==> config.mk <==
export PLATFORM = ihp-sg13g2
export DESIGN_NAME = spill_gate_det
export DESIGN_NICKNAME = d
export VERILOG_FILES = /design/src/rtl/spill_gate_det.sv
export SDC_FILE = /design/constraint.sdc
export NUM_CORES = 1
export LEC_CHECK = 0
export ABC_AREA = 1
export BUFFER_PORTS_ARGS = -buffer_cell sg13g2_buf_2
export CAP_MARGIN = 20
export CORE_MARGIN = 20
export CORE_UTILIZATION = 54
export CTS_BUF_LIST = sg13g2_buf_8
export CTS_CLUSTER_SIZE = 5
export DETAILED_ROUTE_END_ITERATION = 8
export PLACE_DENSITY = 0.8
export SYNTH_ARGS = -nofsm -noshare
export SYNTH_HDL_FRONTEND = slang
export SYNTH_SLANG_ARGS = --single-unit
==> constraint.sdc <==
create_clock -name clk -period 2.4 [get_ports clk]
set_clock_uncertainty 0.15 [all_clocks]
set_input_delay 0.36 -clock clk [delete_from_list [all_inputs] [get_ports clk]]
set_output_delay 0.36 -clock clk [all_outputs]
set_load 0.01 [all_outputs]
==> src/rtl/spill_gate_det.sv <==
// spill_gate_det: synchronises and debounces the raw beam-spill gate into start/skip/end
// pulses and measures spill length. Optional timeout feature: define SPILL_TIMEOUT_EN.
module spill_gate_det #(
    parameter int unsigned SYNC_STAGES = 2,
    parameter int unsigned LEN_W       = 24
`ifdef SPILL_TIMEOUT_EN
    ,
    parameter logic [LEN_W-1:0] MAX_LEN = '1
`endif
) (
    input  logic             clk,
    input  logic             system_rst,
    input  logic             in_spill_raw,
    input  logic             live_enabled,
    input  logic [7:0]       debounce_len,
    input  logic [15:0]      min_gap,
    output logic             in_spill,
    output logic             spill_start,
    output logic             spill_skip,
    output logic             spill_end,
    output logic [LEN_W-1:0] spill_len,
    output logic             spill_len_valid
`ifdef SPILL_TIMEOUT_EN
    ,
    output logic             spill_timeout
`endif
);

    typedef enum logic [2:0] {IDLE, ON_DB, SPILL, OFF_DB, GAP} state_t;

    state_t                 r_state, w_state_nxt;
    logic [SYNC_STAGES-1:0] r_sync;
    logic                   w_s_in;
    logic [7:0]             w_deb;
    logic [7:0]             r_db_cnt, w_db_nxt;
    logic [8:0]             w_db_inc;
    logic [LEN_W-1:0]       r_len_cnt, w_len_nxt, w_len_inc;
    logic [15:0]            r_gap_cnt, w_gap_nxt;
    logic [LEN_W-1:0]       r_spill_len, w_spill_len_nxt;
    logic                   r_start, w_start_nxt;
    logic                   r_skip, w_skip_nxt;
    logic                   r_end, w_end_nxt;
    logic                   w_accept, w_finish;
`ifdef SPILL_TIMEOUT_EN
    logic                   r_timeout, w_timeout_nxt;
    logic                   r_seen_low, w_seen_low_nxt;
`endif

    always_ff @(posedge clk or posedge system_rst) begin
        if (system_rst) r_sync <= '0;
        else            r_sync <= {r_sync[SYNC_STAGES-2:0], in_spill_raw};
    end

    assign w_s_in    = r_sync[SYNC_STAGES-1];
    assign w_deb     = (debounce_len == 8'd0) ? 8'd1 : debounce_len;
    assign w_db_inc  = {1'b0, r_db_cnt} + 9'd1;
    assign w_len_inc = (&r_len_cnt) ? r_len_cnt : r_len_cnt + LEN_W'(1);

    always_comb begin
        w_state_nxt     = r_state;
        w_db_nxt        = r_db_cnt;
        w_len_nxt       = r_len_cnt;
        w_gap_nxt       = r_gap_cnt;
        w_spill_len_nxt = r_spill_len;
        w_start_nxt     = 1'b0;
        w_skip_nxt      = 1'b0;
        w_end_nxt       = 1'b0;
        w_accept        = 1'b0;
        w_finish        = 1'b0;
`ifdef SPILL_TIMEOUT_EN
        w_timeout_nxt   = 1'b0;
        w_seen_low_nxt  = r_seen_low;
`endif
        case (r_state)
            IDLE: if (w_s_in) begin
                w_db_nxt = 8'd1;
                // A one-cycle debounce accepts straight from IDLE to keep latency = deb.
                if (w_deb == 8'd1) w_accept    = 1'b1;
                else               w_state_nxt = ON_DB;
            end
            ON_DB: begin
                if (!w_s_in) begin
                    w_state_nxt = IDLE;
                end else begin
                    w_db_nxt = w_db_inc[7:0];
                    if (w_db_inc >= {1'b0, w_deb}) w_accept = 1'b1;
                end
            end
            SPILL: begin
                w_len_nxt = w_len_inc;
                if (!w_s_in) begin
                    w_db_nxt = 8'd1;
                    if (w_deb == 8'd1) w_finish    = 1'b1;
                    else               w_state_nxt = OFF_DB;
                end
            end
            OFF_DB: begin
                w_len_nxt = w_len_inc;
                if (w_s_in) begin
                    w_state_nxt = SPILL;
                end else begin
                    w_db_nxt = w_db_inc[7:0];
                    if (w_db_inc >= {1'b0, w_deb}) w_finish = 1'b1;
                end
            end
            GAP: begin
`ifdef SPILL_TIMEOUT_EN
                if (!w_s_in) w_seen_low_nxt = 1'b1;
                if (r_gap_cnt >= min_gap) begin
                    if (r_seen_low || !w_s_in) w_state_nxt = IDLE;
                end else begin
                    w_gap_nxt = r_gap_cnt + 16'd1;
                end
`else
                if (r_gap_cnt >= min_gap) w_state_nxt = IDLE;
                else                      w_gap_nxt   = r_gap_cnt + 16'd1;
`endif
            end
            default: w_state_nxt = IDLE;
        endcase

        if (w_accept) begin
            w_state_nxt = SPILL;
            w_len_nxt   = LEN_W'(w_deb);
            w_start_nxt = live_enabled;
            w_skip_nxt  = ~live_enabled;
        end
        if (w_finish) begin
            w_state_nxt     = GAP;
            w_gap_nxt       = '0;
            w_end_nxt       = 1'b1;
            w_spill_len_nxt = w_len_inc - LEN_W'(w_deb);
`ifdef SPILL_TIMEOUT_EN
            w_seen_low_nxt  = 1'b1;
`endif
        end
`ifdef SPILL_TIMEOUT_EN
        // Timeout wins over a coincident normal end; GAP then waits for a low level.
        if ((r_state == SPILL || r_state == OFF_DB) && w_len_inc >= MAX_LEN) begin
            w_state_nxt     = GAP;
            w_gap_nxt       = '0;
            w_end_nxt       = 1'b1;
            w_timeout_nxt   = 1'b1;
            w_spill_len_nxt = MAX_LEN;
            w_seen_low_nxt  = 1'b0;
        end
`endif
    end

    always_ff @(posedge clk or posedge system_rst) begin
        if (system_rst) begin
            r_state     <= IDLE;
            r_db_cnt    <= '0;
            r_len_cnt   <= '0;
            r_gap_cnt   <= '0;
            r_spill_len <= '0;
            r_start     <= 1'b0;
            r_skip      <= 1'b0;
            r_end       <= 1'b0;
`ifdef SPILL_TIMEOUT_EN
            r_timeout   <= 1'b0;
            r_seen_low  <= 1'b0;
`endif
        end else begin
            r_state     <= w_state_nxt;
            r_db_cnt    <= w_db_nxt;
            r_len_cnt   <= w_len_nxt;
            r_gap_cnt   <= w_gap_nxt;
            r_spill_len <= w_spill_len_nxt;
            r_start     <= w_start_nxt;
            r_skip      <= w_skip_nxt;
            r_end       <= w_end_nxt;
`ifdef SPILL_TIMEOUT_EN
            r_timeout   <= w_timeout_nxt;
            r_seen_low  <= w_seen_low_nxt;
`endif
        end
    end

    assign in_spill        = (r_state == SPILL) || (r_state == OFF_DB);
    assign spill_start     = r_start;
    assign spill_skip      = r_skip;
    assign spill_end       = r_end;
    assign spill_len_valid = r_end;
    assign spill_len       = r_spill_len;
`ifdef SPILL_TIMEOUT_EN
    assign spill_timeout   = r_timeout;
`endif

endmodule

After elaboration in Yosys (flattened, before gate mapping)
Cells that the tools add are included.

cells by class
  add/sub/neg operators = 4
  magnitude comparators = 2
  eq/ne operators = 17
  multiplexer cells = 33
  bitwise gates (word level) = 1
  reductions and logical operators = 11

operators with widths
  kind                                                 count
  two-way mux 24 bit                                   3
  two-way mux 16 bit                                   3
  two-way mux 8 bit                                    5
  case mux 8 bit (4 select lines)                      1
  != test 4 bit, second input constant                 7
  two-way mux 3 bit                                    9
  adder 24 x 1 -> 24 bit, second input constant        1
  AND reduction 24 bit                                 1
  subtractor 24 x 8 -> 24 bit                          1
  adder 16 x 1 -> 16 bit, second input constant        1
  greater-or-equal comparator 16 bit                   1
  case mux 3 bit (5 select lines)                      1
  != test 2 bit, second input constant                 5
  adder 8 x 1 -> 9 bit, second input constant          1
  greater-or-equal comparator 9 x 8 -> 1 bit           1
  two-way mux 1 bit                                    9
  equality test 8 x 1 -> 1 bit, second input constant  1
  zero test 8 bit                                      1
  AND reduction 7 bit                                  1
  equality test 3 x 2 -> 1 bit, second input constant  2
  AND reduction 5 bit                                  1
  case mux 1 bit (2 select lines)                      2
  nonzero test 2 bit                                   2
  nonzero test 4 bit                                   1
  other kinds (7)                                      7

storage, ports and cells
  flip-flop bits (word level) = 80
  bits of input ports = 28

Longest topological paths before layout
Gate-level depths: netlist of run 1.

  depth in word-level cells = 8
  depth in mapped cells = 26

Worst setup path before layout of run 1
OpenSTA, ideal clock, no wires.

  path type = register -> register
  from = reg r_len_cnt[0]
  to = reg r_spill_len[23] (netlist: spill_len[23])
  setup time = 0.120 ns
  arrival = 2.270 ns
  data required time = 2.130 ns
  setup slack = -0.140 ns
  cell stages (with the launch flop) = 24
  path buffers = 1
  period minus slack after synthesis = 2.540 ns
  path through = dfrbpq_1 -> nand2_2 -> nor3_2 -> nand4_1 -> nor3_2 -> nand3_1 -> buf_4 -> nor3_2 -> nand3_1 -> nand2_1 -> xnor2_1 -> nor2b_2 -> nor2b_2 -> nand2_1 -> nand3_1 -> nand2_2 -> nand2_2 -> nand2_2 -> nand3_1 -> nand3_1 -> nor3_2 -> nand3_1 -> nand3_1 -> nand2_1

between the ends
  word-level cells in the longest chain between the ends = 3

ends and longest elaborated chain
  element                                                                line  text
  start: declaration                                                     37    logic [LEN_W-1:0] r_len_cnt, w_len_nxt, w_len_inc;
  start signal: assignment                                               167   r_len_cnt <= w_len_nxt;
  adder 24 x 1 -> 24 bit / AND reduction 24 bit (equally long branches)  57    assign w_len_inc = (&r_len_cnt) ? r_len_cnt : r_len_cnt + LEN_W'(1);
  two-way mux 24 bit (*)                                                 57
  subtractor 24 x 8 -> 24 bit (*)                                        132   w_spill_len_nxt = w_len_inc - LEN_W'(w_deb);
  end signal: assignment                                                 169   r_spill_len <= w_spill_len_nxt;
  end: declaration                                                       39    logic [LEN_W-1:0] r_spill_len, w_spill_len_nxt;

Every way passes the cells marked *; elsewhere a longest branch is shown, timed or not.
A chain may end at the register's enable or synchronous reset.

Worst setup path in the final report of run 1
  from = reg r_len_cnt[1]
  to = reg r_spill_len[10] (netlist: spill_len[10])

Same word-level chain as after synthesis.

==> results of run 1 <==
==> cells by family after synthesis <==
kind of cell              share of synthesized area, %
DFF                                               45.6
buffers and inverters                             8.74
and+or+nand+nor                                   28.6
xor gates and xnor gates                          4.90
AOI/OAI and AO/OA                                 12.2
==> synthesized netlist by cell type, drive strengths merged <==
cell type,number
xor2,5
nand4,6
nand3b,4
nand2,124
nor4,5
a21o,7
nand3,31
inv,113
xnor2,24
and2,6
nand2b,9
a22oi,21
dfrbpq,80
o21ai,48
nor2,76
and3,3
nor2b,6
nor3,27
buf,16
a21oi,31
==> stage by stage <==
step / setup TNS [ps] / area [µm²]
global placement: -7.61 / 9810
finish: -2660 / 10400
global route: -7170 / 10400
floorplan: -1090 / 8610
detailed placement: -1540 / 9810
CTS: -1410 / 10300
==> layer usage <==
metal	track usage, %	wire length [µm]
Metal2	23.2	9570
Metal3	13.0	7380
Metal4	0.244	1010
Metal5	0	0
==> what timing repair did <==
action	in CTS	in global routing
hold endpoints to repair	0	0
gates cloned	0	0
pin swaps	12	9
setup buffers	11	7
resized for setup	12	22
endpoints found under the setup margin	16	49
==> power breakdown <==
| part | switching, mW | total [mW] | internal, mW |
|---|---|---|---|
| sequential | 0.172 | 2.55 | 2.38 |
| combinational | 1.39 | 2.38 | 0.998 |
| clock | 0.343 | 0.858 | 0.515 |
| total | 1.90 | 5.79 | 3.89 |
==> state kept, by name, indices dropped and copies added (netlist names), 2 cells and up <==
name and cells:
r_sync 2, r_state 3, r_gap_cnt 16, r_len_cnt 24
spill_len 24, r_db_cnt 8
==> worst max-delay path, delay by kind of cell, from the launching register on <==
| family | cells | cell delay, ps |
|---|---|---|
| AOI/OAI and AO/OA | 4 | 390 |
| and+or+nand+nor | 15 | 1360 |
| buffers and inverters | 3 | 340 |
| xor gates and xnor gates | 1 | 90 |
| DFF | 1 | 190 |
==> worst min path at each step <==
stage / slack (ps) / start / cells after the start / end
final: 40 / r_sync[0]$_DFF_PP0_ / 0 / r_sync[1]$_DFF_PP0_
after global routing: 40 / r_sync[0]$_DFF_PP0_ / 0 / r_sync[1]$_DFF_PP0_
after CTS: 40 / r_sync[0]$_DFF_PP0_ / 0 / r_sync[1]$_DFF_PP0_
after detailed placement: 40 / r_sync[0]$_DFF_PP0_ / 0 / r_sync[1]$_DFF_PP0_
after global placement: 40 / r_sync[0]$_DFF_PP0_ / 0 / r_sync[1]$_DFF_PP0_
after floorplan: 30 / r_sync[0]$_DFF_PP0_ / 0 / r_sync[1]$_DFF_PP0_
==> layout make-up <==
cell class                      instances  area, µm²  share of cell area [%]
Clock buffer                           17        401                    3.84
Sequential cell                        80       3920                    37.6
Inverter                              113        628                    6.02
Timing Repair Buffer                  172       1440                    13.8
Multi-Input combinational cell        433       4040                    38.7
==> results.toml, run 1 <==
[global_route]
grt_max_degree = 17
grt_pass1_wl_um = 28700
grt_remaining_overflow = 0
grt_util_all_layers_pct = 8.82
antenna_found_initial = 0
grt_pass1_vias = 4645

[run_status]
violations = "max-fanout violations, negative setup slack"
outcome = "finished, violations left"

[min_path]
hold_class = "register to register"

[routing]
drtPass1Iterations = 5
vias = 4749
initialDrtViolationCount = 323
final_antenna_net_count = 0
drc_errors = 0
routed_wl_um = 18000
viasPerCell = 5.83
wl_per_cell_um = 22.0

[die]
rows = 32
die_width_um = 166
die_y_um = 166
die-area_mm2 = 0.0276
io_pins = 57
core-area_mm2 = 0.0152
start_util_pct = 56.5
tap_cells = 0

[logic_synthesis]
synth_cell_type_count = 28
synth_area_leaders = "dfrbpq_1, nand2_1, inv_1"
syn-instance-count = 642
ys_ff_latch = 80
synth_nets = 670
syn_avg_cell_area_um2 = 13.4
yosysWarnings = 1
seq_area_frac_synth_pct = 45.6
yosysTopAreaCell = "dfrbpq_1"
synth.cell_area_mm2 = 0.00859
yosysTopAreaCellShare_pct = 45.6

[cells_and_area]
mostFrequentLayoutCell = "inv_1"
drive_above_1_share_pct = 18.3
layout_common_cells = "inv_1, nand2_1, buf_1"
stdcell_count = 815
syn2layout_area_growth_pct = 21.4
insertedDiodeCount = 0
fin_nets = 845
final_core_util_pct = 68.6
num-fill-cells = 795

[power]
power_density_mw_per_mm2 = 555
ir_drop_mv = 11.3
leakagePower_nw = 351
p_total_mw = 5.79

[clock_network]
clkTransAtPathRegs_ps = 30
cts_root_buf = "buf_8"
htree_levels = 4
clkLatencyLatePin_ps = 230
cts_buffer_depth = 2
cts_sinks = 80
numCtsBuffers = 17
cts_tree = "built"
holdBufCountCts = 0

[critical_path]
rr_worst_depth = 23
cp.required_ps = 2350
rrSetupSlack_ps = -250
critPathSlowestCell = "dfrbpq_1"
crit_end = "spill_len[10]$_DFFE_PP0P_"
path_cells = "nand2_2 -> nor3_2 -> nand4_1 -> nor3_2 -> nand3_1 -> nor3_2 -> nand3_1 -> buf_4 -> nand2_2 -> xnor2_1 -> nor2b_2 -> nor2b_2 -> nand2_1 -> nand3_1 -> buf_1 -> a21oi_2 -> nor2_2 -> o21ai_1 -> nand2_2 -> buf_2 -> nand2_2 -> a21oi_1 -> a22oi_1"
worst_path_most_repeated_cell = "nand2_2"
cp-startpoint = "r_len_cnt[1]$_DFFE_PP0P_"
regToRegStartpoint = "r_len_cnt[1]$_DFFE_PP0P_"
critPathMaxStageDelay_ps = 190
cp-end-kind = "register"
worstPathArrival_ps = 2600
critPathKind = "register to register"
reg2reg_to = "spill_len[10]$_DFFE_PP0P_"
startpoint_type = "register"
worst-path-max-fanout = 7

[timing]
postLayoutSetupSlackWorst_ps = -246
finalHoldWorstSlack_ps = 43.3
tightest_slew_ps = 237
rsz0062_at_grt = "yes"
hold_viol_final = 0
fin_crit_sh_pct = 110
drv_fanout = 1
timing.fmax_mhz = 378
maxSlewHeadroom_pct = 90.5
setup-violations-final = 16
drv_slew = 0
post-route-min-period_ps = 2650

[placed_design]
dp_hpwl_um = 14000
numPlacedInstances = 784
gp_congestion = 0.528
place_worst_setup_slack_ps = -143
numPortBuffers = 56

[flow_run]
cap_violations = 0
Note: power is estimated with default switching activity, not from simulation.
==> inputs of run 2 (changes only) <==
--- a/config.mk
+++ b/config.mk
@@ -8,6 +8,7 @@
 export ABC_AREA = 1
 export BUFFER_PORTS_ARGS = -buffer_cell sg13g2_buf_2
 export CAP_MARGIN = 20
+export CORE_ASPECT_RATIO = 1.5
 export CORE_MARGIN = 20
 export CORE_UTILIZATION = 54
 export CTS_BUF_LIST = sg13g2_buf_8
==> run 2 against run 1 <==
The run still ends with max-fanout violations, negative setup slack unresolved. First-iteration DRC count increased by 32%. Critical path depth increased by 7. Count of clock-buffer cells in the layout unchanged. Highest routed layer unchanged. Clock power decreased by 0.5%. Non-clock buffer count increased by 27. Critical path type unchanged.
==> results.toml, run 2 (synthesized netlist as in run 1, its figures left out) <==
[routing]
final_antenna_net_count = 0
drtPass1Iterations = 4
dr_wl_metal4_um = 1710
initialDrtViolationCount = 426
top_layer_used = "Metal4"
viasPerCell = 5.95
wl_metal3_um = 7050
drc_errors = 0
vias = 5010
routed_wl_um = 19400
wl_metal2_um = 10700
wl_per_cell_um = 23.1

[cells_and_area]
mostFrequentLayoutCell = "buf_1"
syn2layout_area_growth_pct = 24.7
fin_nets = 872
final_core_util_pct = 69.0
layout_common_cells = "buf_1, inv_1, nand2_1"
multiInputGateArea_mm2 = 0.00407
insertedDiodeCount = 0
drive_above_1_share_pct = 18.6
fin_area_mm2 = 0.0107
stdcell_count = 842
num-fill-cells = 767
regArea_mm2 = 0.00392

[clock_network]
clkLatencyLatePin_ps = 230
clkTransAtPathRegs_ps = 30
htree_levels = 4
numCtsBuffers = 17
cts_tree = "built"
holdBufCountCts = 0
cts_sinks = 80
cts_root_buf = "buf_8"
cts_buffer_depth = 2

[timing]
maxSlewHeadroom_pct = 89.4
fin_crit_sh_pct = 117
finalHoldWorstSlack_ps = 46.0
post-route-min-period_ps = 2810
tightest_slew_ps = 267
timing.fmax_mhz = 356
rsz0062_at_grt = "yes"
drv_slew = 0
setup-violations-final = 20
hold_viol_final = 0
postLayoutSetupSlackWorst_ps = -410
drv_fanout = 1

[critical_path]
regToRegStartpoint = "r_len_cnt[1]$_DFFE_PP0P_"
startpoint_type = "register"
cp-end-kind = "register"
worst_path_most_repeated_cell = "buf_1"
critPathSlowestCell = "nor3_2"
rrSetupSlack_ps = -410
critPathKind = "register to register"
rr_worst_depth = 30
worst-path-max-fanout = 5
critPathMaxStageDelay_ps = 200
cp.required_ps = 2360
worstPathArrival_ps = 2770
reg2reg_to = "spill_len[23]$_DFFE_PP0P_"

[run_status]
violations = "max-fanout violations, negative setup slack"
outcome = "finished, violations left"

[global_route]
grt_remaining_overflow = 0
grt_max_degree = 17
grt_pass1_wl_um = 30400
grt_pass1_vias = 4736
grt_util_all_layers_pct = 9.71
antenna_found_initial = 0

[min_path]
hold_class = "register to register"
hp-start = "r_sync[0]$_DFF_PP0_"
min_delay_path_depth = 0
min_to = "r_sync[1]$_DFF_PP0_"

[placed_design]
dpl_cell_area_mm2 = 0.00984
dp_hpwl_um = 14700
numPortBuffers = 56
numPlacedInstances = 784
gp_congestion = 0.524

[die]
io_pins = 57
die_y_um = 194
rows = 40
start_util_pct = 55.3
die-area_mm2 = 0.0278
core-area_mm2 = 0.0155
die_width_um = 143
tap_cells = 0

[power]
power_density_mw_per_mm2 = 558
ir_drop_mv = 10.2
leakagePower_nw = 365

[flow_run]
cap_violations = 0
-- run 2: changes by cell type in the layout (fill, tap and decap cells not counted) --
cell,previous run,this run
nor4_2,0,1
buf_16,0,1
nor2_1,68,65
a21oi_1,22,19
nor2_2,8,11
a21oi_2,9,12
buf_1,95,120
nor3_1,22,23
nor3_2,5,4
nor4_1,5,4
buf_8,19,20
-- run 2: worst max path at each step --
stage,slack (ps),start,to,cells after the start
after floorplan,-130,r_len_cnt[0]$_DFFE_PP0P_,spill_len[23]$_DFFE_PP0P_,23
after global placement,-20,min_gap[2],r_gap_cnt[12]$_DFFE_PP0P_,26
after detailed placement,-100,min_gap[2],r_gap_cnt[12]$_DFFE_PP0P_,26
after CTS,-60,r_len_cnt[1]$_DFFE_PP0P_,spill_len[19]$_DFFE_PP0P_,24
after global routing,-610,r_len_cnt[1]$_DFFE_PP0P_,spill_len[23]$_DFFE_PP0P_,24
final,-410,r_len_cnt[1]$_DFFE_PP0P_,spill_len[23]$_DFFE_PP0P_,30
-- run 2: report_power, final --
part	internal [mW]	switching, mW	total [mW]
Clock	0.514	0.340	0.854
Combinational	1.11	1.46	2.56
Sequential	2.38	0.178	2.56
-- run 2: cell type report --
type / count / share of cell area [%]
multi-input combinational: 433 / 38.0
inverter: 113 / 5.86
timing repair buffer: 199 / 15.8
clock buffer: 17 / 3.74
sequential: 80 / 36.6
-- run 2: per-stage QoR --
| stage | setup TNS, ps | total power, mW | worst slack (ps) |
|---|---|---|---|
| after detailed placement | -488 | 4.76 | -98.9 |
| after global routing | -10030 | 6.30 | -610 |
| after global placement | -18.8 | 4.67 | -18.8 |
| after CTS | -342 | 5.82 | -57.2 |
| final | -6620 | 5.97 | -410 |
| after floorplan | -1090 | 3.84 | -133 |
-- run 2: worst max-delay path: cells and delay by family (launching register included) --
kind / cells / cell delay (ps)
xor+xnor: 2 / 240
buf+inv: 12 / 830
flops: 1 / 190
simple gates: 16 / 1240
-- run 2: what timing repair did --
item,4_1_cts,5_1_grt
hold endpoints to repair,0,0
pin swaps,7,16
resized for setup,7,41
setup endpoints to repair,14,66
setup buffers,41,9
gates cloned,0,0
-- run 2: metal layers --
| layer | track usage [%] | vias up |
|---|---|---|
| Metal3 | 12.6 | 237 |
| Metal4 | 0.921 | 0 |
| Metal2 | 26.8 | 2253 |
| Metal5 | 0 | - |
| Metal1 | - | 2520 |
==> inputs of run 3 (changes only) <==
--- a/config.mk
+++ b/config.mk
@@ -14,6 +14,7 @@
 export CTS_BUF_LIST = sg13g2_buf_8
 export CTS_CLUSTER_SIZE = 5
 export DETAILED_ROUTE_END_ITERATION = 8
+export HOLD_SLACK_MARGIN = 0.06
 export PLACE_DENSITY = 0.8
 export SYNTH_ARGS = -nofsm -noshare
 export SYNTH_HDL_FRONTEND = slang
==> run 3 against run 2 <==
The run still ends with max-fanout violations, negative setup slack unresolved. Sequential cell count stayed put. Total power hardly changed. Combinational power hardly changed. Final area is 0.31% higher. Die area stayed put. Critical path type unchanged. Largest power group unchanged.
==> results.toml, run 3 (synthesized netlist as in run 1, its figures left out) <==
[routing]
drtPass1Iterations = 4
routed_wl_um = 19500
dr_wl_metal4_um = 1690
wl_metal3_um = 7090
final_antenna_net_count = 0
drc_errors = 0
wl_metal2_um = 10700
wl_per_cell_um = 23.1
viasPerCell = 5.97
initialDrtViolationCount = 412
vias = 5040

[flow_run]
cap_violations = 0

[timing]
rsz0062_at_grt = "yes"
post-route-min-period_ps = 2800
setup-violations-final = 20
drv_fanout = 1
timing.fmax_mhz = 357
maxSlewHeadroom_pct = 89.5
tightest_slew_ps = 262
fin_crit_sh_pct = 117
hold_viol_final = 0
postLayoutSetupSlackWorst_ps = -400
drv_slew = 0
finalHoldWorstSlack_ps = 108

[cells_and_area]
final_core_util_pct = 69.2
layout_common_cells = "buf_1, inv_1, nand2_1"
stdcell_count = 844
fin_nets = 874
drive_above_1_share_pct = 18.6
num-fill-cells = 766
insertedDiodeCount = 0
mostFrequentLayoutCell = "buf_1"
syn2layout_area_growth_pct = 25.0

[die]
io_pins = 57
die-area_mm2 = 0.0278
start_util_pct = 55.3
die_y_um = 194
core-area_mm2 = 0.0155
die_width_um = 143
rows = 40
tap_cells = 0

[clock_network]
cts_sinks = 80
numCtsBuffers = 17
cts_buffer_depth = 2
htree_levels = 4
cts_root_buf = "buf_8"
clkLatencyLatePin_ps = 230
cts_tree = "built"
clkTransAtPathRegs_ps = 30

[power]
leakagePower_nw = 364
power_density_mw_per_mm2 = 556
ir_drop_mv = 10.2

[critical_path]
startpoint_type = "register"
critPathSlowestCell = "nor3_2"
worst_path_most_repeated_cell = "buf_1"
critPathKind = "register to register"
worst-path-max-fanout = 5
cp-end-kind = "register"
worstPathArrival_ps = 2760
critPathMaxStageDelay_ps = 200
cp.required_ps = 2360

[global_route]
grt_remaining_overflow = 0
grt_pass1_wl_um = 30500
grt_pass1_vias = 4745
grt_util_all_layers_pct = 9.72
antenna_found_initial = 0
grt_max_degree = 17

[min_path]
hold_class = "primary input to register"

[placed_design]
dp_hpwl_um = 14700
numPlacedInstances = 784
gp_congestion = 0.524
numPortBuffers = 56

[run_status]
violations = "max-fanout violations, negative setup slack"
outcome = "finished, violations left"
[run 3: cell types whose count changed in the layout (fill, tap and decap cells not counted), sizes merged]
cell,change
dlygate4sd3,+2
[run 3: path summary, 6_finish.rpt]
check	startpoint	to	slack (ps)	cells after the start
min in group asynchronous	system_rst	r_db_cnt[4]$_DFFE_PP0P_	360	2
worst max register to register	r_len_cnt[1]$_DFFE_PP0P_	spill_len[23]$_DFFE_PP0P_	-400	30
worst min register to register	spill_len[2]$_DFFE_PP0P_	spill_len[2]$_DFFE_PP0P_	140	2
worst max-delay path	r_len_cnt[1]$_DFFE_PP0P_	spill_len[23]$_DFFE_PP0P_	-400	30
max in group asynchronous	system_rst	r_gap_cnt[8]$_DFFE_PP0P_	1210	4
worst min-delay path	live_enabled	spill_skip$_DFF_PP0_	110	2
[run 3: critical path: cells and delay by family, from the launching register on]
| family | cells | cell delay, ps |
|---|---|---|
| and+or+nand+nor | 16 | 1260 |
| buffers and inverters | 12 | 820 |
| xor gates and xnor gates | 2 | 240 |
| DFF | 1 | 190 |
[run 3: what timing repair did]
| item | 4_1_cts | 5_1_grt |
|---|---|---|
| endpoints found under the hold margin | 2 | 0 |
| setup buffers | 41 | 9 |
| hold buffers | 2 | 0 |
| resized for setup | 7 | 41 |
| setup endpoints to repair | 14 | 66 |
| pin swaps | 7 | 16 |
[run 3: layout make-up]
cell class | instances | area, µm² | area share [%]
flip-flops and latches | 80 | 3920 | 36.5
inverters | 113 | 628 | 5.84
multi-input cells | 433 | 4070 | 37.9
repair buffers | 201 | 1720 | 16.0
clock buffers | 17 | 401 | 3.73
[run 3: metrics by stage]
step	total power, mW	area, µm²	setup TNS, ps	setup WS, ps
after floorplan	3.84	8610	-1090	-133
after global placement	4.67	9840	-18.8	-18.8
after detailed placement	4.76	9840	-488	-98.9
after CTS	5.82	10600	-342	-57.2
after global routing	6.31	10700	-10030	-610
final	5.98	10700	-6420	-400
[run 3: where the power goes]
part	switching [mW]	internal, mW
registers	0.179	2.38
clock network	0.342	0.515
logic	1.46	1.11
[run 3: per-layer routing]
metal | up-vias | track usage (%) | part of all wire [%]
Metal5 | - | 0 | 0
Metal4 | 0 | 0.921 | 8.7
Metal3 | 242 | 12.6 | 36
Metal2 | 2275 | 26.9 | 55
Metal1 | 2523 | - | -
